**src/rtl/fetch_unit_sv_pkg.sv**
```systemverilog
// rtl/fetch_unit_sv_pkg.sv - shared fetch types and constants for the IF front end
package fetch_unit_sv_pkg;

    localparam int IMEM_WORD_BYTES = 4;

    typedef struct packed {
        logic [31:0] pc;
        logic [31:0] instr;
    } fetch_entry_t;

    // Maps straight onto the IF/ID stage register in main_sv.
    typedef struct packed {
        logic        valid;
        logic [31:0] pc;
        logic [31:0] instr;
    } if_t;

endpackage

```
**src/rtl/fetch_fifo_sv.sv**
```systemverilog
// rtl/fetch_fifo_sv.sv - synchronous FIFO with flush, used for the instruction buffer and pc queue
module fetch_fifo_sv #(
    parameter int WIDTH = 64,
    parameter int DEPTH = 4
) (
    input  logic                   clk,
    input  logic                   reset,
    input  logic                   push,
    input  logic [WIDTH-1:0]       push_data,
    input  logic                   pop,
    input  logic                   flush,
    output logic [WIDTH-1:0]       head,
    output logic [$clog2(DEPTH):0] count,
    output logic                   full,
    output logic                   empty
);
    localparam int PTR_W = $clog2(DEPTH);
    localparam int CNT_W = PTR_W + 1;

    logic [WIDTH-1:0] mem_q [DEPTH];
    logic [WIDTH-1:0] mem_d [DEPTH];
    logic [PTR_W-1:0] rd_ptr_q, rd_ptr_d;
    logic [PTR_W-1:0] wr_ptr_q, wr_ptr_d;
    logic [CNT_W-1:0] count_q, count_d;
    logic             do_push, do_pop;

    // A push into a full FIFO is accepted only when a pop frees a slot in the same cycle.
    always_comb begin
        do_pop   = pop && (count_q != '0);
        do_push  = push && ((count_q != CNT_W'(DEPTH)) || do_pop);
        mem_d    = mem_q;
        rd_ptr_d = rd_ptr_q;
        wr_ptr_d = wr_ptr_q;
        count_d  = count_q;
        if (flush) begin
            rd_ptr_d = '0;
            wr_ptr_d = '0;
            count_d  = '0;
        end else begin
            if (do_push) begin
                mem_d[wr_ptr_q] = push_data;
                wr_ptr_d        = wr_ptr_q + PTR_W'(1);
            end
            if (do_pop) begin
                rd_ptr_d = rd_ptr_q + PTR_W'(1);
            end
            count_d = count_q + CNT_W'(do_push) - CNT_W'(do_pop);
        end
    end

    always_ff @(posedge clk or posedge reset) begin
        if (reset) begin
            mem_q    <= '{default: '0};
            rd_ptr_q <= '0;
            wr_ptr_q <= '0;
            count_q  <= '0;
        end else begin
            mem_q    <= mem_d;
            rd_ptr_q <= rd_ptr_d;
            wr_ptr_q <= wr_ptr_d;
            count_q  <= count_d;
        end
    end

    assign empty = (count_q == '0);
    assign full  = (count_q == CNT_W'(DEPTH));
    assign count = count_q;
    assign head  = empty ? '0 : mem_q[rd_ptr_q];

endmodule

```
**src/rtl/fetch_unit_sv.sv**
```systemverilog
// rtl/fetch_unit_sv.sv - instruction fetch front end; define FETCH_PERF_CNT_EN for perf counters
module fetch_unit_sv
    import fetch_unit_sv_pkg::*;
#(
    parameter int                    ADDR_WIDTH = 32,
    parameter int                    DATA_WIDTH = 32,
    parameter logic [ADDR_WIDTH-1:0] RESET_PC   = '0,
    parameter int                    FIFO_DEPTH = 4
) (
    input  logic                  clk,
    input  logic                  reset,
    output logic                  imem_req_valid,
    input  logic                  imem_req_ready,
    output logic [ADDR_WIDTH-1:0] imem_req_addr,
    input  logic                  imem_rsp_valid,
    input  logic [DATA_WIDTH-1:0] imem_rsp_data,
    input  logic                  redirect_valid,
    input  logic [ADDR_WIDTH-1:0] redirect_pc,
    input  logic                  id_ready,
    output logic                  if_valid,
    output logic [ADDR_WIDTH-1:0] if_pc,
    output logic [DATA_WIDTH-1:0] if_instr,
    output logic [31:0]           perf_fetched,
    output logic [31:0]           perf_dropped
);
    localparam int CNT_W   = $clog2(FIFO_DEPTH) + 1;
    localparam int ENTRY_W = ADDR_WIDTH + DATA_WIDTH;
    localparam logic [ADDR_WIDTH-1:0] WORD_MASK = ~ADDR_WIDTH'(IMEM_WORD_BYTES - 1);

    logic [ADDR_WIDTH-1:0] fetch_pc_q, fetch_pc_d;
    logic [CNT_W-1:0]      outstanding_q, outstanding_d;
    logic [CNT_W-1:0]      drop_cnt_q, drop_cnt_d;
    logic [CNT_W:0]        credit;
    logic                  req_valid, req_fire;
    logic                  rsp_fire, rsp_keep, rsp_drop, if_pop;

    logic [ENTRY_W-1:0]    ibuf_head;
    logic [CNT_W-1:0]      ibuf_count;
    logic                  ibuf_full, ibuf_empty;
    logic [ADDR_WIDTH-1:0] pcq_head;
    logic [CNT_W-1:0]      pcq_count;
    logic                  pcq_full, pcq_empty;
    logic                  unused_ok;

    // Buffered plus in-flight words never exceed the buffer, so every response has a home.
    always_comb begin
        credit    = {1'b0, ibuf_count} + {1'b0, outstanding_q};
        req_valid = !reset && !redirect_valid && !pcq_full
                    && (credit < (CNT_W + 1)'(FIFO_DEPTH));
        req_fire  = req_valid && imem_req_ready;
        rsp_fire  = imem_rsp_valid && (outstanding_q != '0);
        rsp_drop  = rsp_fire && (drop_cnt_q != '0);
        rsp_keep  = rsp_fire && (drop_cnt_q == '0) && !pcq_empty;
        if_pop    = !ibuf_empty && id_ready;

        outstanding_d = outstanding_q + CNT_W'(req_fire) - CNT_W'(rsp_fire);

        fetch_pc_d = fetch_pc_q;
        drop_cnt_d = drop_cnt_q;
        if (redirect_valid) begin
            fetch_pc_d = redirect_pc & WORD_MASK;
            // Everything still in flight after this cycle belongs to the old path.
            drop_cnt_d = outstanding_q - CNT_W'(rsp_fire);
        end else begin
            if (req_fire) begin
                fetch_pc_d = fetch_pc_q + ADDR_WIDTH'(IMEM_WORD_BYTES);
            end
            if (rsp_drop) begin
                drop_cnt_d = drop_cnt_q - CNT_W'(1);
            end
        end
    end

    always_ff @(posedge clk or posedge reset) begin
        if (reset) begin
            fetch_pc_q    <= RESET_PC;
            outstanding_q <= '0;
            drop_cnt_q    <= '0;
        end else begin
            fetch_pc_q    <= fetch_pc_d;
            outstanding_q <= outstanding_d;
            drop_cnt_q    <= drop_cnt_d;
        end
    end

    fetch_fifo_sv #(.WIDTH(ADDR_WIDTH), .DEPTH(FIFO_DEPTH)) u_pc_queue (
        .clk       (clk),
        .reset     (reset),
        .push      (req_fire),
        .push_data (fetch_pc_q),
        .pop       (rsp_keep),
        .flush     (redirect_valid),
        .head      (pcq_head),
        .count     (pcq_count),
        .full      (pcq_full),
        .empty     (pcq_empty)
    );

    fetch_fifo_sv #(.WIDTH(ENTRY_W), .DEPTH(FIFO_DEPTH)) u_instr_buf (
        .clk       (clk),
        .reset     (reset),
        .push      (rsp_keep),
        .push_data ({pcq_head, imem_rsp_data}),
        .pop       (if_pop),
        .flush     (redirect_valid),
        .head      (ibuf_head),
        .count     (ibuf_count),
        .full      (ibuf_full),
        .empty     (ibuf_empty)
    );

    assign unused_ok = &{1'b0, ibuf_full, pcq_count};

    assign imem_req_valid = req_valid;
    assign imem_req_addr  = fetch_pc_q;
    assign if_valid       = !ibuf_empty;
    assign if_pc          = ibuf_head[ENTRY_W-1:DATA_WIDTH];
    assign if_instr       = ibuf_head[DATA_WIDTH-1:0];

`ifdef FETCH_PERF_CNT_EN
    logic [31:0] perf_fetched_q, perf_fetched_d;
    logic [31:0] perf_dropped_q, perf_dropped_d;

    always_comb begin
        perf_fetched_d = perf_fetched_q + 32'(if_pop);
        perf_dropped_d = perf_dropped_q + 32'(rsp_drop);
    end

    always_ff @(posedge clk or posedge reset) begin
        if (reset) begin
            perf_fetched_q <= '0;
            perf_dropped_q <= '0;
        end else begin
            perf_fetched_q <= perf_fetched_d;
            perf_dropped_q <= perf_dropped_d;
        end
    end

    assign perf_fetched = perf_fetched_q;
    assign perf_dropped = perf_dropped_q;
`else
    assign perf_fetched = '0;
    assign perf_dropped = '0;
`endif

endmodule

```
**config.mk**
```make
export PLATFORM = ihp-sg13g2
export DESIGN_NAME = fetch_unit_sv
export DESIGN_NICKNAME = d
export VERILOG_FILES = /design/src/rtl/fetch_unit_sv_pkg.sv /design/src/rtl/fetch_fifo_sv.sv /design/src/rtl/fetch_unit_sv.sv
export SDC_FILE = /design/constraint.sdc
export NUM_CORES = 1
export LEC_CHECK = 0
export BUFFER_PORTS_ARGS = -buffer_cell sg13g2_buf_2
export CORE_MARGIN = 17
export CORE_UTILIZATION = 63
export DETAILED_ROUTE_END_ITERATION = 8
export HOLD_SLACK_MARGIN = 0.12
export PLACE_DENSITY = 0.86
export REMOVE_ABC_BUFFERS = 1
export SETUP_SLACK_MARGIN = 0.4
export SYNTH_ARGS = -nofsm -noshare
export SYNTH_HDL_FRONTEND = slang
export SYNTH_HIERARCHICAL = 1
export SYNTH_SLANG_ARGS = --single-unit
export TNS_END_PERCENT = 50
```
**constraint.sdc**
```tcl
create_clock -name clk -period 16.75 [get_ports clk]
set_clock_uncertainty 0.2 [all_clocks]
set_input_delay 1.675 -clock clk [delete_from_list [all_inputs] [get_ports clk]]
set_output_delay 1.675 -clock clk [all_outputs]
set_load 0.01 [all_outputs]
```
**ihp-sg13g2_excerpts/config.mk**
```make
# From ihp-sg13g2/config.mk (excerpt)
# The design's config.mk overrides what is set with ?=.
export DONT_USE_CELLS += \
sg13g2_lgcp_1 \
sg13g2_sighold \
sg13g2_slgcp_1 \
sg13g2_dfrbp_2
export IO_PLACER_V ?= Metal2
export IO_PLACER_H ?= Metal3
export CORE_MARGIN ?= 17.5
export PLACE_DENSITY ?= 0.65
export MIN_ROUTING_LAYER    ?= Metal2
export MAX_ROUTING_LAYER    ?= Metal5
```
**ihp-sg13g2_excerpts/tech.lef**
```lef
# From ihp-sg13g2/lef/sg13g2_tech.lef (excerpt)
LAYER Metal2
  TYPE ROUTING ;
  DIRECTION VERTICAL ;
  PITCH 0.48 ;
  WIDTH 0.20 ;
END Metal2
LAYER Metal3
  TYPE ROUTING ;
  DIRECTION HORIZONTAL ;
  PITCH 0.42 ;
  WIDTH 0.20 ;
END Metal3
LAYER Metal4
  TYPE ROUTING ;
  DIRECTION VERTICAL ;
  PITCH 0.48 ;
  WIDTH 0.20 ;
END Metal4
LAYER Metal5
  TYPE ROUTING ;
  DIRECTION HORIZONTAL ;
  PITCH 0.42 ;
  WIDTH 0.20 ;
END Metal5
# From ihp-sg13g2/lef/sg13g2_stdcell.lef (excerpt)
SITE CoreSite
  CLASS CORE ;
  SIZE 0.48 BY 3.78 ;
END CoreSite
```
**ihp-sg13g2_excerpts/setRC.tcl**
```tcl
# From ihp-sg13g2/setRC.tcl (excerpt)
# Resistance in kohm and capacitance in pF, per um of wire. Final timing uses extracted values instead.
set_layer_rc -layer Metal2 -resistance 2.53519E-03 -capacitance 1.69121E-04
set_layer_rc -layer Metal3 -resistance 1.54329E-03 -capacitance 1.82832E-04
set_layer_rc -layer Metal4 -resistance 6.31424E-04 -capacitance 1.66454E-04
set_layer_rc -layer Metal5 -resistance 6.84051E-04 -capacitance 8.57431E-05
set_wire_rc -signal -resistance 2.07259E-03 -capacitance 1.73072E-04
set_wire_rc -clock -resistance 2.48603E-03 -capacitance 1.44812E-04
```
**ihp-sg13g2_excerpts/cells.lib**
```liberty
/* Excerpt of the cell library that the flow read, with its values unchanged. Cells: for some kinds
   of gate, the type with the most total area after synthesis of run 1. It also covers part of the
   worst setup path after layout of run 1. Delay tables are given for some arcs of that path.
   Further tables are examples, with their first few index points only. Other cells, attributes and
   tables are omitted. */
/* ihp-sg13g2/lib/sg13g2_stdcell_typ_1p20V_25C.lib */
library (sg13g2_stdcell_typ_1p20V_25C) {
  delay_model : table_lookup;
  capacitive_load_unit (1,pf);
  leakage_power_unit : "1pW";
  time_unit : "1ns";
  voltage_unit : "1V";
  input_threshold_pct_fall : 50;
  input_threshold_pct_rise : 50;
  nom_temperature : 25;
  nom_voltage : 1.2;
  output_threshold_pct_fall : 50;
  output_threshold_pct_rise : 50;
  slew_lower_threshold_pct_fall : 20;
  slew_lower_threshold_pct_rise : 20;
  slew_upper_threshold_pct_fall : 80;
  slew_upper_threshold_pct_rise : 80;
  operating_conditions (sg13g2_stdcell_typ_1p20V_25C) {
    process : 1;
    temperature : 25;
    voltage : 1.2;
  }
  power_lut_template (POWER_7x7ds1) {
    variable_1 : input_transition_time;
    variable_2 : total_output_net_capacitance;
  }
  lu_table_template (TIMING_DELAY_7x7ds1) {
    variable_1 : input_net_transition;
    variable_2 : total_output_net_capacitance;
  }
  power_lut_template (passive_POWER_7x1ds1) {
    variable_1 : input_transition_time;
  }
  cell (sg13g2_buf_1) {
    area : 7.2576;
    cell_leakage_power : 110.317;
    pin (X) {
      direction : "output";
      function : "A";
    }
    pin (A) {
      direction : "input";
      capacitance : 0.00226339;
      rise_capacitance : 0.00229273;
      fall_capacitance : 0.00223405;
    }
  }
  cell (sg13g2_dfrbpq_1) {
    area : 48.9888;
    cell_leakage_power : 510.516;
    pin (Q) {
      direction : "output";
      function : "IQ";
    }
    pin (CLK) {
      direction : "input";
      capacitance : 0.00276968;
      rise_capacitance : 0.00296935;
      fall_capacitance : 0.00253673;
      internal_power () {
        rise_power (passive_POWER_7x1ds1) {
          index_1 ("0.0186, 0.0966");
          values ( \
            "0.0110468, 0.0106605" \
          );
        }
      }
    }
    pin (D) {
      direction : "input";
      capacitance : 0.00141962;
      rise_capacitance : 0.00140953;
      fall_capacitance : 0.00142972;
    }
    pin (RESET_B) {
      direction : "input";
      capacitance : 0.00508666;
      rise_capacitance : 0.00509659;
      fall_capacitance : 0.00507838;
    }
    ff (IQ,IQN) {
      clear : "RESET_B'";
      clocked_on : "CLK";
      next_state : "D";
    }
  }
  cell (sg13g2_inv_2) {
    area : 7.2576;
    pin (Y) {
      direction : "output";
      function : "!(A)";
      timing () {
        related_pin : "A";
        timing_sense : negative_unate;
        timing_type : combinational;
        cell_rise (TIMING_DELAY_7x7ds1) {
          index_1 ("0.0186, 0.0966, 0.174, 0.3294, 0.6408, 1.263, 2.5074");
          index_2 ("0.001, 0.0468, 0.078, 0.1296, 0.216, 0.36, 0.6");
          values ( \
            "0.0178818, 0.0843021, 0.127549, 0.198992, 0.318416, 0.517816, 0.849262", \
            "0.0336635, 0.126716, 0.171697, 0.243441, 0.362913, 0.562381, 0.893961", \
            "0.0413265, 0.160105, 0.210484, 0.285225, 0.40538, 0.604393, 0.936297", \
            "0.0504743, 0.212087, 0.275556, 0.362528, 0.490817, 0.692684, 1.02415", \
            "0.0607632, 0.287058, 0.372857, 0.486796, 0.641531, 0.862875, 1.20346", \
            "0.0707555, 0.383972, 0.507, 0.661913, 0.86813, 1.14253, 1.5285", \
            "0.0768273, 0.504002, 0.678295, 0.903117, 1.18919, 1.56176, 2.05379" \
          );
        }
      }
    }
    pin (A) {
      direction : "input";
      capacitance : 0.00567488;
      rise_capacitance : 0.0057764;
      fall_capacitance : 0.00557335;
    }
  }
  cell (sg13g2_mux2_1) {
    area : 18.144;
    cell_leakage_power : 246.339;
    pin (X) {
      direction : "output";
      function : "(!S*A0)+(S*A1)";
      internal_power () {
        related_pin : "S";
        rise_power (POWER_7x7ds1) {
          index_1 ("0.0186, 0.0966");
          index_2 ("0.001, 0.0234");
          values ( \
            "0.00907677, 0.00945737", \
            "0.00898543, 0.00934673" \
          );
        }
      }
    }
    pin (A0) {
      direction : "input";
      capacitance : 0.00278055;
      rise_capacitance : 0.00282301;
      fall_capacitance : 0.00273808;
    }
    pin (A1) {
      direction : "input";
      capacitance : 0.00288461;
      rise_capacitance : 0.0029269;
      fall_capacitance : 0.00284232;
    }
    pin (S) {
      direction : "input";
      capacitance : 0.00505031;
      rise_capacitance : 0.00509659;
      fall_capacitance : 0.00500403;
    }
  }
  cell (sg13g2_nand3_1) {
    area : 9.072;
    pin (Y) {
      direction : "output";
      function : "!(A*B*C)";
      timing () {
        related_pin : "A";
        timing_sense : negative_unate;
        timing_type : combinational;
        cell_fall (TIMING_DELAY_7x7ds1) {
          index_1 ("0.0186, 0.0966, 0.174, 0.3294, 0.6408, 1.263, 2.5074");
          index_2 ("0.001, 0.0234, 0.039, 0.0648, 0.108, 0.18, 0.3");
          values ( \
            "0.0439296, 0.180243, 0.273306, 0.426913, 0.684112, 1.11264, 1.82685", \
            "0.0694206, 0.217081, 0.310674, 0.464647, 0.722055, 1.15111, 1.86538", \
            "0.0856332, 0.252329, 0.347774, 0.502035, 0.759518, 1.18809, 1.90242", \
            "0.108146, 0.311207, 0.416124, 0.575859, 0.834069, 1.2623, 1.97746", \
            "0.140848, 0.401689, 0.527262, 0.708536, 0.98259, 1.41476, 2.12781", \
            "0.187646, 0.531913, 0.692326, 0.915855, 1.23504, 1.70455, 2.43509", \
            "0.254861, 0.712685, 0.926169, 1.21319, 1.61689, 2.17871, 2.99382" \
          );
        }
      }
    }
    pin (A) {
      direction : "input";
      capacitance : 0.00287977;
      rise_capacitance : 0.00291574;
      fall_capacitance : 0.0028438;
    }
    pin (B) {
      direction : "input";
      capacitance : 0.00300949;
      rise_capacitance : 0.00311491;
      fall_capacitance : 0.00290407;
    }
    pin (C) {
      direction : "input";
      capacitance : 0.00297917;
      rise_capacitance : 0.00310025;
      fall_capacitance : 0.00285809;
    }
  }
  cell (sg13g2_nor2b_1) {
    area : 9.072;
    cell_leakage_power : 130.258;
    pin (Y) {
      direction : "output";
      function : "!(A+!B_N)";
    }
    pin (A) {
      direction : "input";
      capacitance : 0.00292348;
      rise_capacitance : 0.00299738;
      fall_capacitance : 0.00284958;
    }
    pin (B_N) {
      direction : "input";
      capacitance : 0.00226593;
      rise_capacitance : 0.00229613;
      fall_capacitance : 0.00223574;
    }
  }
  cell (sg13g2_o21ai_1) {
    area : 9.072;
    cell_leakage_power : 126.64;
    pin (Y) {
      direction : "output";
      function : "!((A1+A2)*B1)";
    }
    pin (A1) {
      direction : "input";
      capacitance : 0.00337155;
      rise_capacitance : 0.00346418;
      fall_capacitance : 0.00327892;
    }
    pin (A2) {
      direction : "input";
      capacitance : 0.0033406;
      rise_capacitance : 0.00352754;
      fall_capacitance : 0.00315366;
    }
    pin (B1) {
      direction : "input";
      capacitance : 0.00320963;
      rise_capacitance : 0.00329962;
      fall_capacitance : 0.00311964;
    }
  }
}
```
After elaboration in Yosys (flattened, before gate mapping):

Index checks and enable logic that the tools add are counted.

* muxes and demuxes: 28
* magnitude comparators: 7
* equality and inequality tests: 3
* add/sub/neg operators: 14
* bitwise operators: 5
* reductions and logical operators: 37

Operator list (count)
* bitwise mux 256 bit: 1
* 2-to-1 mux 64 bit: 4
* 2-to-1 mux 32 bit: 6
* binary-select mux 64 bit (select 2 bit): 1
* bitwise mux 128 bit: 1
* demux 64 bit (select 2 bit): 1
* binary-select mux 32 bit (select 2 bit): 1
* demux 32 bit (select 2 bit): 1
* adder 32 x 3 -> 32 bit, second input constant: 1
* 2-to-1 mux 2 bit: 8
* logical AND 1 bit: 15
* >= comparator 3 bit, second input constant: 4
* 2-to-1 mux 3 bit: 4
* inverter 2 -> 3 bit: 4
* nonzero test 2 bit: 6
* nonzero test 3 bit: 4
* subtractor 3 x 1 -> 3 bit: 4
* adder 3 x 1 -> 3 bit: 3
* zero test 3 bit: 3
* adder 2 x 1 -> 2 bit, second input constant: 4
* < comparator 3 x 1 -> 1 bit, second input constant: 2
* != test 3 bit, second input constant: 2
* zero test 1 bit: 5
* adder 3 x 3 -> 4 bit: 1
* 6 further kinds: 8

* output and inout bits: 162
* word-level logic and storage cells: 111
* flip-flop bits (word level): 436

Logic depth before layout (Yosys ltp):

Gate-level depths: netlist of run 1.

* depth in word-level cells: 10
* mapped depth: 15
* mapped depth without buffers: 10

Hierarchy:

The synthesis of run 1 kept the hierarchy.

Modules (own cells, without submodules)
* fetch_fifo_sv (u_instr_buf): area an instance 21896.2 um2, instances 1, cells an instance 751
* fetch_fifo_sv (u_pc_queue): area an instance 11340.0 um2, instances 1, cells an instance 405
* fetch_unit_sv: area an instance 5016.3 um2, instances 1, cells an instance 380

Worst setup path before layout of run 1:

OpenSTA, ideal clock, no wires.

* kind: input-to-output
* start: in redirect_valid
* end: out imem_req_valid
* arrival: 2228 ps
* buffers on the path: 2
* setup slack: 12647 ps
* data required time: 14875 ps
* stages: 6
* path through: buf_4 nor3_2 nand2_2 or2_1 buf_8 inv_2

* cells in the longest elaborated chain, start to end: 4

Ends and longest elaborated chain
* start, declared: line fetch_unit_sv.sv:17 `input logic redirect_valid,`
* zero test 1 bit: line fetch_unit_sv.sv:48 `req_valid = !reset && !redirect_valid && !pcq_full`
* logical AND 1 bit (2 in series): line fetch_unit_sv.sv:48
* logical AND 1 bit: line fetch_unit_sv.sv:49 `&& (credit < (CNT_W + 1)'(FIFO_DEPTH));`
* end, declared: line fetch_unit_sv.sv:12 `output logic imem_req_valid,`

Every way passes these cells.

Worst setup path after layout of run 1:

* start: in reset
* end: out imem_req_valid

* cells in the longest elaborated chain, start to end: 4

Ends and longest elaborated chain
* start, declared: line fetch_unit_sv.sv:11 `input logic reset,`
* zero test 1 bit (no line)
* logical AND 1 bit (2 in series): line fetch_unit_sv.sv:48
* logical AND 1 bit: line fetch_unit_sv.sv:49

Every way passes these cells.

The excerpt's cells in the synthesized netlist of run 1:

Instances and area
* dfrbpq_1: count 434, area of all instances 21261.1 um2
* mux2_1: count 390, area of all instances 7076.2 um2
* nor2b_1: count 120, area of all instances 1088.6 um2
* buf_1: count 105, area of all instances 762.0 um2
* o21ai_1: count 30, area of all instances 272.2 um2
* nand3_1: count 27, area of all instances 244.9 um2
* inv_2: count 3, area of all instances 21.8 um2
* other types (33): count 427, area of all instances 7525.6 um2
* total: count 1536, area of all instances 38252.5 um2

Cell delays on the worst setup path of the routed design of run 1:

Extracted parasitics: loads include the wires, and delays are computed at the effective capacitance, not at the whole load.

* kind: input-to-output
* input arrival: 1.6750 ns

Arc by arc
* buf_2: arc A->X, transitions fall->fall, input wire delay 0.0000 ns, input transition 0.0001 ns, fanout 4, output load 0.0202 pF, arc delay 0.0779 ns
* nor2_1: arc A->Y, transitions fall->rise, input wire delay 0.0005 ns, input transition 0.0423 ns, fanout 1, output load 0.0034 pF, arc delay 0.0631 ns
* nand3_1: arc A->Y, transitions rise->fall, input wire delay 0.0000 ns, input transition 0.0646 ns, fanout 7, output load 0.0361 pF, arc delay 0.2774 ns
* or2_1: arc B->X, transitions fall->fall, input wire delay 0.0008 ns, input transition 0.3101 ns, fanout 5, output load 0.0290 pF, arc delay 0.2524 ns
* inv_2: arc A->Y, transitions fall->rise, input wire delay 0.0004 ns, input transition 0.1057 ns, fanout 8, output load 0.0438 pF, arc delay 0.1238 ns
* buf_2: arc A->X, transitions rise->rise, input wire delay 0.0002 ns, input transition 0.1130 ns, fanout 1, output load 0.0223 pF, arc delay 0.1315 ns

* arrival: 2.6037 ns
* data required time: 14.8750 ns
* setup slack: 12.2713 ns

==> results.sh, run 1 <==
export IMPL_hold_path_class="reg -> reg"
export IMPL_metal3_usage_pct=17.4
export IMPL_status="finished clean"
export IMPL_cap_violations=0
export IMPL_cp_max_fo=8
export IMPL_first_pass_iters=5
export IMPL_critPathArrivalTime_ns=2.60
export IMPL_cts_setup_buffers=0
export IMPL_peakVddDrop_uv=845
export IMPL_cts_reportedPaths_clkPinSlew_ns=0.03
export IMPL_grt_overflow_total=0
export IMPL_finalMaxSlewViolations=0
export IMPL_grt_pass1_wl_um=107000
export IMPL_ys_warn_count=5
export IMPL_setup_violations=0
export IMPL_reg2reg_to="u_instr_buf/mem_q[141]$_DFFE_PP0P_"
export IMPL_nNetsFinal=1993
export IMPL_netlist_area_um2=38200
export IMPL_grt_pass1_vias=14370
export IMPL_dp_hpwl_um=52100
export IMPL_taps=0
export IMPL_stdcell_count=1923
export IMPL_crit_path_end_kind="output pin"
export IMPL_drv_fanout=0
export IMPL_diodes=0
export IMPL_die_area_um2=78600
export IMPL_powerDensity_nw_per_um2=57.9
export IMPL_areaGrowthSynthToFinish_pct=13.1
export IMPL_placementRows=64
export IMPL_maxSlewHeadroom_pct=68.6
export IMPL_insertion_delay_ns=0.34
export IMPL_max_freq_ghz=0.223
export IMPL_postRouteAntennaNets=0
export IMPL_worstPathCellList="buf_2, nor2_1, nand3_1, or2_1, inv_2, buf_2"
export IMPL_route_detailed_drc=0
export IMPL_clock_sinks=434
export IMPL_antenna_found_initial=0
export IMPL_avgSynthCellArea_um2=24.9
export IMPL_io_pins=232
export IMPL_cts_buffer_depth=3
export IMPL_p_leak_nw=1370
export IMPL_wl_per_cell_um=36.1
export IMPL_drive_gt1_share_pct=12.7
export IMPL_start_util_pct=64.3
export IMPL_design_power_total_mw=2.50
export IMPL_cp_start_kind="input pin"
export IMPL_rr_startpoint="u_instr_buf/count[2]$_DFF_PP0_"
export IMPL_whs_path_depth=1
export IMPL_rsz0062_at_grt="no"
export IMPL_worst_slew_pin_slew_ns=0.787
export IMPL_grt_use_metal4_pct=0.0823
export IMPL_grt_start_max_net_pins=9
export IMPL_hold_violations=0
export IMPL_cp_slowest_cell="nand3_1"
export IMPL_max_stage_delay_ns=0.28
export IMPL_place_congestion=0.528
export IMPL_numCtsBuffers=64
export IMPL_core_region_area_um2=59500
export IMPL_critPathKind="in -> out"
export IMPL_cts_tree="built"
export IMPL_rrSetupSlack_ns=13.60
export IMPL_die_width_um=280
export IMPL_required_ns=14.87
export IMPL_cts_root_buffer="buf_8"
export IMPL_busiest_layer="Metal2"
export IMPL_holdCritStartpoint="u_instr_buf/mem_q[70]$_DFFE_PP0P_"
export IMPL_drt_initial_drc_count=741
export IMPL_dp_cells=1821
export IMPL_crit_path_frequent_cell="buf_2"
export IMPL_metal2_usage_pct=29.1
export IMPL_num_vias=13490
export IMPL_setup_tns_final_ns=0
export IMPL_min_period_ns=4.48
export IMPL_drt_total_wl_um=69400
export IMPL_grt_usage_pct=11.4
export IMPL_r2r_cells=9
export IMPL_h_tree_depth=3
export IMPL_period_share_pct=26.7
export IMPL_min_to="u_instr_buf/mem_q[70]$_DFFE_PP0P_"
export IMPL_syn_inst=1535
export IMPL_portBuffers=163
export IMPL_avgViaCountPerCell=7.02
export IMPL_die_height_um=280
worst max-delay path: cells and delay by family:
family	cells	cell delay (ns)
and+or+nand+nor	3	0.59
buffers and inverters	3	0.33
worst max-delay path by stage:
stage / to / start / depth (start not counted)
after global placement: imem_req_valid / reset / 6
after CTS: imem_req_valid / reset / 6
after floorplan: u_instr_buf/count[0]$_DFF_PP0_ / reset / 1
after global routing: imem_req_valid / reset / 6
final: imem_req_valid / reset / 6
after detailed placement: imem_req_valid / reset / 6
cell usage in the layout (no fill, tap or decap), types with 5 or more instances in the layout:
master,n
dfrbpq_1,434
nor3_1,12
or3_1,6
and3_1,7
nand2b_1,17
dlygate4sd3_1,36
nand4_1,23
nand2_1,34
or4_1,9
nand3b_1,11
xnor2_1,12
a22oi_1,14
nand3_1,27
mux2_1,390
buf_2,163
buf_1,224
a221oi_1,5
mux4_1,96
nor2b_1,120
nor2_1,28
buf_16,57
buf_8,9
a21oi_1,13
inv_1,23
o21ai_1,30
nor4_1,18
tielo,74
report_power, final:
group          total [mW]  internal, mW  switching (mW)
Sequential           1.52          1.49          0.0317
Clock               0.823         0.530           0.292
Combinational       0.163        0.0929          0.0696
Total                2.50          2.11           0.393
cell type report:
type                            count  area [µm²]
Tie cell                           74         537
Sequential cell                   434       21300
Timing Repair Buffer              423        3690
Fill cell                        2214       16200
Inverter                           26         147
Multi-Input combinational cell    900       14800
Clock buffer                       66        2800
stage by stage:
stage	worst slack, ns	hold slack, ns	cell area [µm²]	util [%]
6_report	12.27	0.117	43300	72.8
5_1_grt	12.19	0.125	43300	72.8
4_1_cts	12.27	0.120	43300	72.8
3_5_place_dp	12.28	0.109	39900	67.1
3_3_place_gp	12.29	0.108	39900	67.1
2_1_floorplan	10.23	0.0988	36800	-
what timing repair did:
action,in CTS,in global routing
resized for setup,0,0
hold endpoints to repair,36,0
hold buffers,36,0
per-layer routing:
| metal | wire length (µm) | vias to the layer above |
|---|---|---|
| Metal1 | - | 6666 |
| Metal2 | 37600 | 6490 |
| Metal3 | 29700 | 332 |
| Metal4 | 1980 | 2 |
| Metal5 | 8 | - |
flip-flops by register name, indices dropped and copies added (netlist names):
name                  cells
drop_cnt_q                3
u_instr_buf/rd_ptr_q      2
u_instr_buf/wr_ptr_q      2
outstanding_q             3
u_instr_buf/count         3
u_pc_queue/wr_ptr_q       2
imem_req_addr            30
u_instr_buf/mem_q       256
u_pc_queue/mem_q        128
u_pc_queue/rd_ptr_q       2
u_pc_queue/count          3
(Power assumes the default switching activity.)
==> run 2: changes to the inputs <==
ABC_AREA = 1   (was unset)
CORE_UTILIZATION = 53   (was 63)
PLACE_DENSITY = 0.77   (was 0.86)
clock period = 3.9 ns   (was 16.75 ns; I/O delays follow)
==> results.sh, run 2 <==
export IMPL_drive_gt1_share_pct=8.12
export IMPL_dp_hpwl_um=58900
export IMPL_grt_start_max_net_pins=9
export IMPL_drt_initial_drc_count=1470
export IMPL_cts_buffer_depth=3
export IMPL_p_leak_nw=1820
export IMPL_r2r_cells=13
export IMPL_max_stage_delay_ns=0.39
export IMPL_die_area_um2=93600
export IMPL_cts_tree="built"
export IMPL_period_share_pct=79.7
export IMPL_power_internal_mw=9.93
export IMPL_holdCritStartpoint="u_instr_buf/mem_q[244]$_DFFE_PP0P_"
export IMPL_io_pins=232
export IMPL_path_buf_inv=7
export IMPL_peakVddDrop_uv=4060
export IMPL_finalMaxSlewViolations=0
export IMPL_largest_reg_flops=256
export IMPL_rsz0062_at_grt="no"
export IMPL_areaGrowthSynthToFinish_pct=29.0
export IMPL_portBuffers=163
export IMPL_p_clk_share_pct=29.3
export IMPL_worst_slew_pin_slew_ns=0.440
export IMPL_required_ns=3.92
export IMPL_insertion_delay_ns=0.34
export IMPL_grt_overflow_total=0
export IMPL_startpoint="drop_cnt_q[2]$_DFFE_PP0P_"
export IMPL_die_height_um=306
export IMPL_design_area_um2=50600
export IMPL_core_region_area_um2=72800
export IMPL_wl_per_cell_um=26.6
export IMPL_crit_path_frequent_cell="buf_1"
export IMPL_whs_ns=0.116
export IMPL_post_cts_resized=0
export IMPL_cts_reportedPaths_clkPinSlew_ns=0.03
export IMPL_pre_cts_slack_ns=0.549
export IMPL_grt_pass1_vias=20486
export IMPL_switching_power_mw=2.19
export IMPL_placementRows=71
export IMPL_avgSynthCellArea_um2=15.6
export IMPL_cts_root_buffer="buf_8"
export IMPL_avgViaCountPerCell=6.16
export IMPL_die_width_um=306
export IMPL_layout_commonest_cell="o21ai_1"
export IMPL_antenna_found_initial=0
export IMPL_grt_usage_pct=12.0
export IMPL_critPathArrivalTime_ns=3.13
export IMPL_whs_path_depth=2
export IMPL_pwr_share_seq_pct=57.3
export IMPL_fin_util_pct=69.5
export IMPL_status="finished clean"
export IMPL_ys_warn_count=5
export IMPL_swShare_pct=18.1
export IMPL_postRouteAntennaNets=0
export IMPL_start_util_pct=53.8
export IMPL_rrSetupSlack_ns=0.79
export IMPL_crit_cells=13
export IMPL_netlist_area_um2=39200
export IMPL_powerDensity_nw_per_um2=240
export IMPL_hold_violations=0
export IMPL_pwr_share_comb_pct=13.4
export IMPL_design_power_total_mw=12.1
export IMPL_clock_sinks=434
export IMPL_max_freq_ghz=0.322
export IMPL_cp_max_fo=8
export IMPL_dpl_instance_area_um2=40800
export IMPL_diodes=0
export IMPL_drv_fanout=0
export IMPL_maxSlewHeadroom_pct=82.4
export IMPL_crit_path_end_kind="register"
export IMPL_hold_path_class="reg -> reg"
export IMPL_critPathKind="reg -> reg"
export IMPL_cap_violations=0
export IMPL_min_period_ns=3.11
export IMPL_place_congestion=0.527
export IMPL_setup_tns_final_ns=0
export IMPL_stdcell_count=3313
export IMPL_h_tree_depth=3
export IMPL_route_detailed_drc=0
export IMPL_syn_inst=2513
export IMPL_worstPathCellList="dlygate4sd3_1, inv_1, nand2_1, nor3_1, nand2_2, nor2_2, nand3b_1, buf_4, buf_1, buf_1, buf_1, o21ai_1, dlygate4sd3_1"
export IMPL_first_pass_iters=5
export IMPL_mostFrequentLayoutCells="535 x o21ai_1, 434 x dfrbpq_1, 422 x dlygate4sd3_1, 409 x nand2_1, 316 x buf_1"
export IMPL_num_vias=20400
export IMPL_drt_total_wl_um=88200
export IMPL_cp_slowest_cell="dlygate4sd3_1"
export IMPL_crit_family="buffers and inverters"
export IMPL_cp_start_kind="register"
export IMPL_grt_pass1_wl_um=139000
export IMPL_taps=0
export IMPL_regMostFlops="u_instr_buf/mem_q"
export IMPL_setup_ws_ns=0.790
export IMPL_endpoint="u_instr_buf/mem_q[69]$_DFFE_PP0P_"
export IMPL_reg2reg_to="u_instr_buf/mem_q[69]$_DFFE_PP0P_"
export IMPL_numCtsBuffers=64
export IMPL_nNetsFinal=3383
export IMPL_setup_violations=0
export IMPL_dp_cells=2823
export IMPL_rr_startpoint="drop_cnt_q[2]$_DFFE_PP0P_"
run 2: final cells by class:
| class | count | area [µm²] |
|---|---|---|
| clock buffer | 66 | 2800 |
| fill | 3160 | 22200 |
| sequential | 434 | 21300 |
| inverter | 269 | 1470 |
| multi-input combinational | 1567 | 13800 |
| timing repair buffer | 905 | 10700 |
| tie | 72 | 523 |
run 2: worst min path at each step:
stage,to,slack [ns]
finish,u_instr_buf/mem_q[244]$_DFFE_PP0P_,0.12
floorplan,u_instr_buf/mem_q[128]$_DFFE_PP0P_,0.07
detailed placement,u_instr_buf/mem_q[188]$_DFFE_PP0P_,0.08
global placement,u_instr_buf/mem_q[186]$_DFFE_PP0P_,0.07
CTS,u_pc_queue/mem_q[37]$_DFFE_PP0P_,0.12
global route,u_instr_buf/mem_q[152]$_DFFE_PP0P_,0.13
run 2: routing by layer:
layer / vias to the layer above / routed length, µm / part of all wire, % / GRT usage [%]
Metal3: 731 / 36500 / 41 / 17.9
Metal1: 10045 / - / - / -
Metal2: 9624 / 47200 / 53 / 31.2
Metal4: 0 / 4520 / 5.1 / 0.481
Metal5: - / 0 / 0 / 0
run 2: repair_timing:
item	CTS	global route
hold buffers	422	0
endpoints found under the setup margin	0	7
hold endpoints to repair	387	0
setup buffers	0	2
run 2: power groups by stage:
stage | combinational, mW | clock (mW) | sequential (mW)
2_1_floorplan | 0.675 | 0 | 7.00
3_3_place_gp | 0.918 | 0 | 6.99
3_5_place_dp | 0.959 | 0 | 7.01
4_1_cts | 1.57 | 3.55 | 6.92
5_1_grt | 1.76 | 3.71 | 6.98
6_report | 1.62 | 3.55 | 6.94
run 2: worst reg2reg max path, stage delays in order, from the launching register on:
cell	delay, ns
dfrbpq_1	0.16
dlygate4sd3_1	0.37
inv_1	0.06
nand2_1	0.08
nor3_1	0.38
nand2_2	0.17
nor2_2	0.14
nand3b_1	0.26
buf_4	0.18
buf_1	0.16
buf_1	0.17
buf_1	0.17
o21ai_1	0.11
dlygate4sd3_1	0.39
==> run 3: changes to the inputs <==
clock period = 2.8 ns   (was 3.9 ns; I/O delays follow)
==> results.sh, run 3 (synthesis gave the netlist of run 2 again) <==
export IMPL_status="finished clean"
export IMPL_seqCellArea_um2=21300
export IMPL_die_height_um=306
export IMPL_numCtsBuffers=64
export IMPL_die_area_um2=93600
export IMPL_h_tree_depth=3
export IMPL_regMostFlops="u_instr_buf/mem_q"
export IMPL_drive_gt1_share_pct=9.47
export IMPL_taps=0
export IMPL_areaGrowthSynthToFinish_pct=30.7
export IMPL_grt_pass1_vias=20613
export IMPL_finalMaxSlewViolations=0
export IMPL_portBuffers=163
export IMPL_cts_tree="built"
export IMPL_place_congestion=0.524
export IMPL_route_detailed_drc=0
export IMPL_cp_start_kind="register"
export IMPL_dpl_instance_area_um2=41100
export IMPL_die_width_um=306
export IMPL_placementRows=71
export IMPL_multi_input_area_um2=13800
export IMPL_hold_violations=0
export IMPL_postRouteAntennaNets=0
export IMPL_hold_path_class="reg -> reg"
export IMPL_wl_per_cell_um=27.2
export IMPL_grt_overflow_total=0
export IMPL_design_power_total_mw=16.9
export IMPL_rsz0062_at_grt="yes"
export IMPL_grt_usage_pct=12.4
export IMPL_antenna_found_initial=0
export IMPL_io_pins=232
export IMPL_dr_wl_metal4_um=4530
export IMPL_max_freq_ghz=0.380
export IMPL_cp_max_fo=3
export IMPL_cts_reportedPaths_clkPinSlew_ns=0.03
export IMPL_clock_sinks=434
export IMPL_first_pass_iters=5
export IMPL_min_period_ns=2.63
export IMPL_n_fill_cell=3094
export IMPL_critPathKind="reg -> reg"
export IMPL_cts_buffer_depth=3
export IMPL_whs_ns=0.115
export IMPL_insertion_delay_ns=0.34
export IMPL_period_share_pct=94.0
export IMPL_largest_reg_flops=256
export IMPL_setup_violations=0
export IMPL_crit_path_end_kind="register"
export IMPL_layout_commonest_cell="o21ai_1"
export IMPL_design_area_um2=51200
export IMPL_critPathArrivalTime_ns=2.63
export IMPL_grt_pass1_wl_um=143000
export IMPL_powerDensity_nw_per_um2=330
export IMPL_peakVddDrop_uv=5940
export IMPL_nNetsFinal=3450
export IMPL_required_ns=2.80
export IMPL_worst_slew_pin_slew_ns=0.305
export IMPL_route_top_layer_used="Metal5"
export IMPL_mostFrequentLayoutCells="535 x o21ai_1, 431 x dfrbpq_1, 420 x dlygate4sd3_1, 404 x nand2_1, 346 x buf_1"
export IMPL_p_leak_nw=1800
export IMPL_drt_total_wl_um=91800
export IMPL_metal2_length_um=49600
export IMPL_grt_start_max_net_pins=9
export IMPL_diodes=0
export IMPL_dp_hpwl_um=60000
export IMPL_avgViaCountPerCell=6.15
export IMPL_cap_violations=0
export IMPL_drv_fanout=0
export IMPL_core_region_area_um2=72800
export IMPL_maxSlewHeadroom_pct=87.8
export IMPL_num_vias=20802
export IMPL_drt_initial_drc_count=1391
export IMPL_start_util_pct=53.8
export IMPL_cts_root_buffer="buf_8"
export IMPL_metal3_length_um=37600
export IMPL_setup_tns_final_ns=0
run 3: worst paths after layout:
path                                                  startpoint                           endpoint  slack [ns]  depth (start not counted)
worst max register to register      imem_req_addr[3]$_DFFE_PP0P_      imem_req_addr[15]$_DFFE_PP0P_        0.17                         23
worst min register to register  u_pc_queue/mem_q[70]$_DFFE_PP0P_   u_pc_queue/mem_q[70]$_DFFE_PP0P_        0.12                          2
worst min-delay path            u_pc_queue/mem_q[70]$_DFFE_PP0P_   u_pc_queue/mem_q[70]$_DFFE_PP0P_        0.12                          2
min in group asynchronous                                  reset   u_pc_queue/mem_q[41]$_DFFE_PP0P_        0.52                          3
max in group asynchronous                                  reset  u_instr_buf/mem_q[57]$_DFFE_PP0P_        0.98                          6
worst max-delay path                imem_req_addr[3]$_DFFE_PP0P_      imem_req_addr[15]$_DFFE_PP0P_        0.17                         23
run 3: area by class of cell:
class,instances,area share [%]
Tie cell,72,1.02
Inverter,269,2.88
Clock buffer,66,5.46
Timing Repair Buffer,972,22.1
Multi-Input combinational cell,1567,27.0
Sequential cell,434,41.5
run 3: power breakdown:
| part | total, mW | internal [mW] | switching, mW |
|---|---|---|---|
| clock | 4.95 | 3.17 | 1.77 |
| sequential | 9.67 | 9.38 | 0.285 |
| combinational | 2.31 | 1.29 | 1.02 |
| total | 16.9 | 13.8 | 3.07 |
run 3: repair_timing:
item,in CTS,in global routing
endpoints found under the hold margin,387,0
pin swaps,8,13
setup buffers,26,19
gates resized for setup,1,19
setup endpoints to repair,15,163
hold buffers,420,0
run 3: metal layers:
| metal | vias up | track usage, % |
|---|---|---|
| Metal1 | 10200 | - |
| Metal2 | 9862 | 32.6 |
| Metal3 | 734 | 18.3 |
| Metal4 | 6 | 0.299 |
| Metal5 | - | 0 |
run 3: worst max-delay path, cell delays in order (launching register included):
cell	delay, ns
dfrbpq_2	0.19
nand2_2	0.06
nor3_2	0.09
nand4_1	0.16
nor3_2	0.13
nand4_1	0.19
buf_1	0.11
buf_1	0.07
buf_1	0.07
buf_1	0.08
buf_1	0.07
buf_1	0.07
buf_1	0.06
buf_1	0.06
buf_1	0.06
buf_1	0.07
buf_1	0.07
buf_1	0.07
buf_1	0.06
buf_1	0.07
buf_2	0.09
o21ai_1	0.16
nand2b_1	0.12
o21ai_1	0.11
run 3: metrics by stage:
stage               std cells  worst slack (ns)  util (%)
floorplan                2342             -2.33         -
global placement         2849             0.183      56.5
detailed placement       2849            0.0541      56.5
CTS                      3361             0.385      70.1
global route             3380          -0.00120      70.4
finish                   3380             0.169      70.4
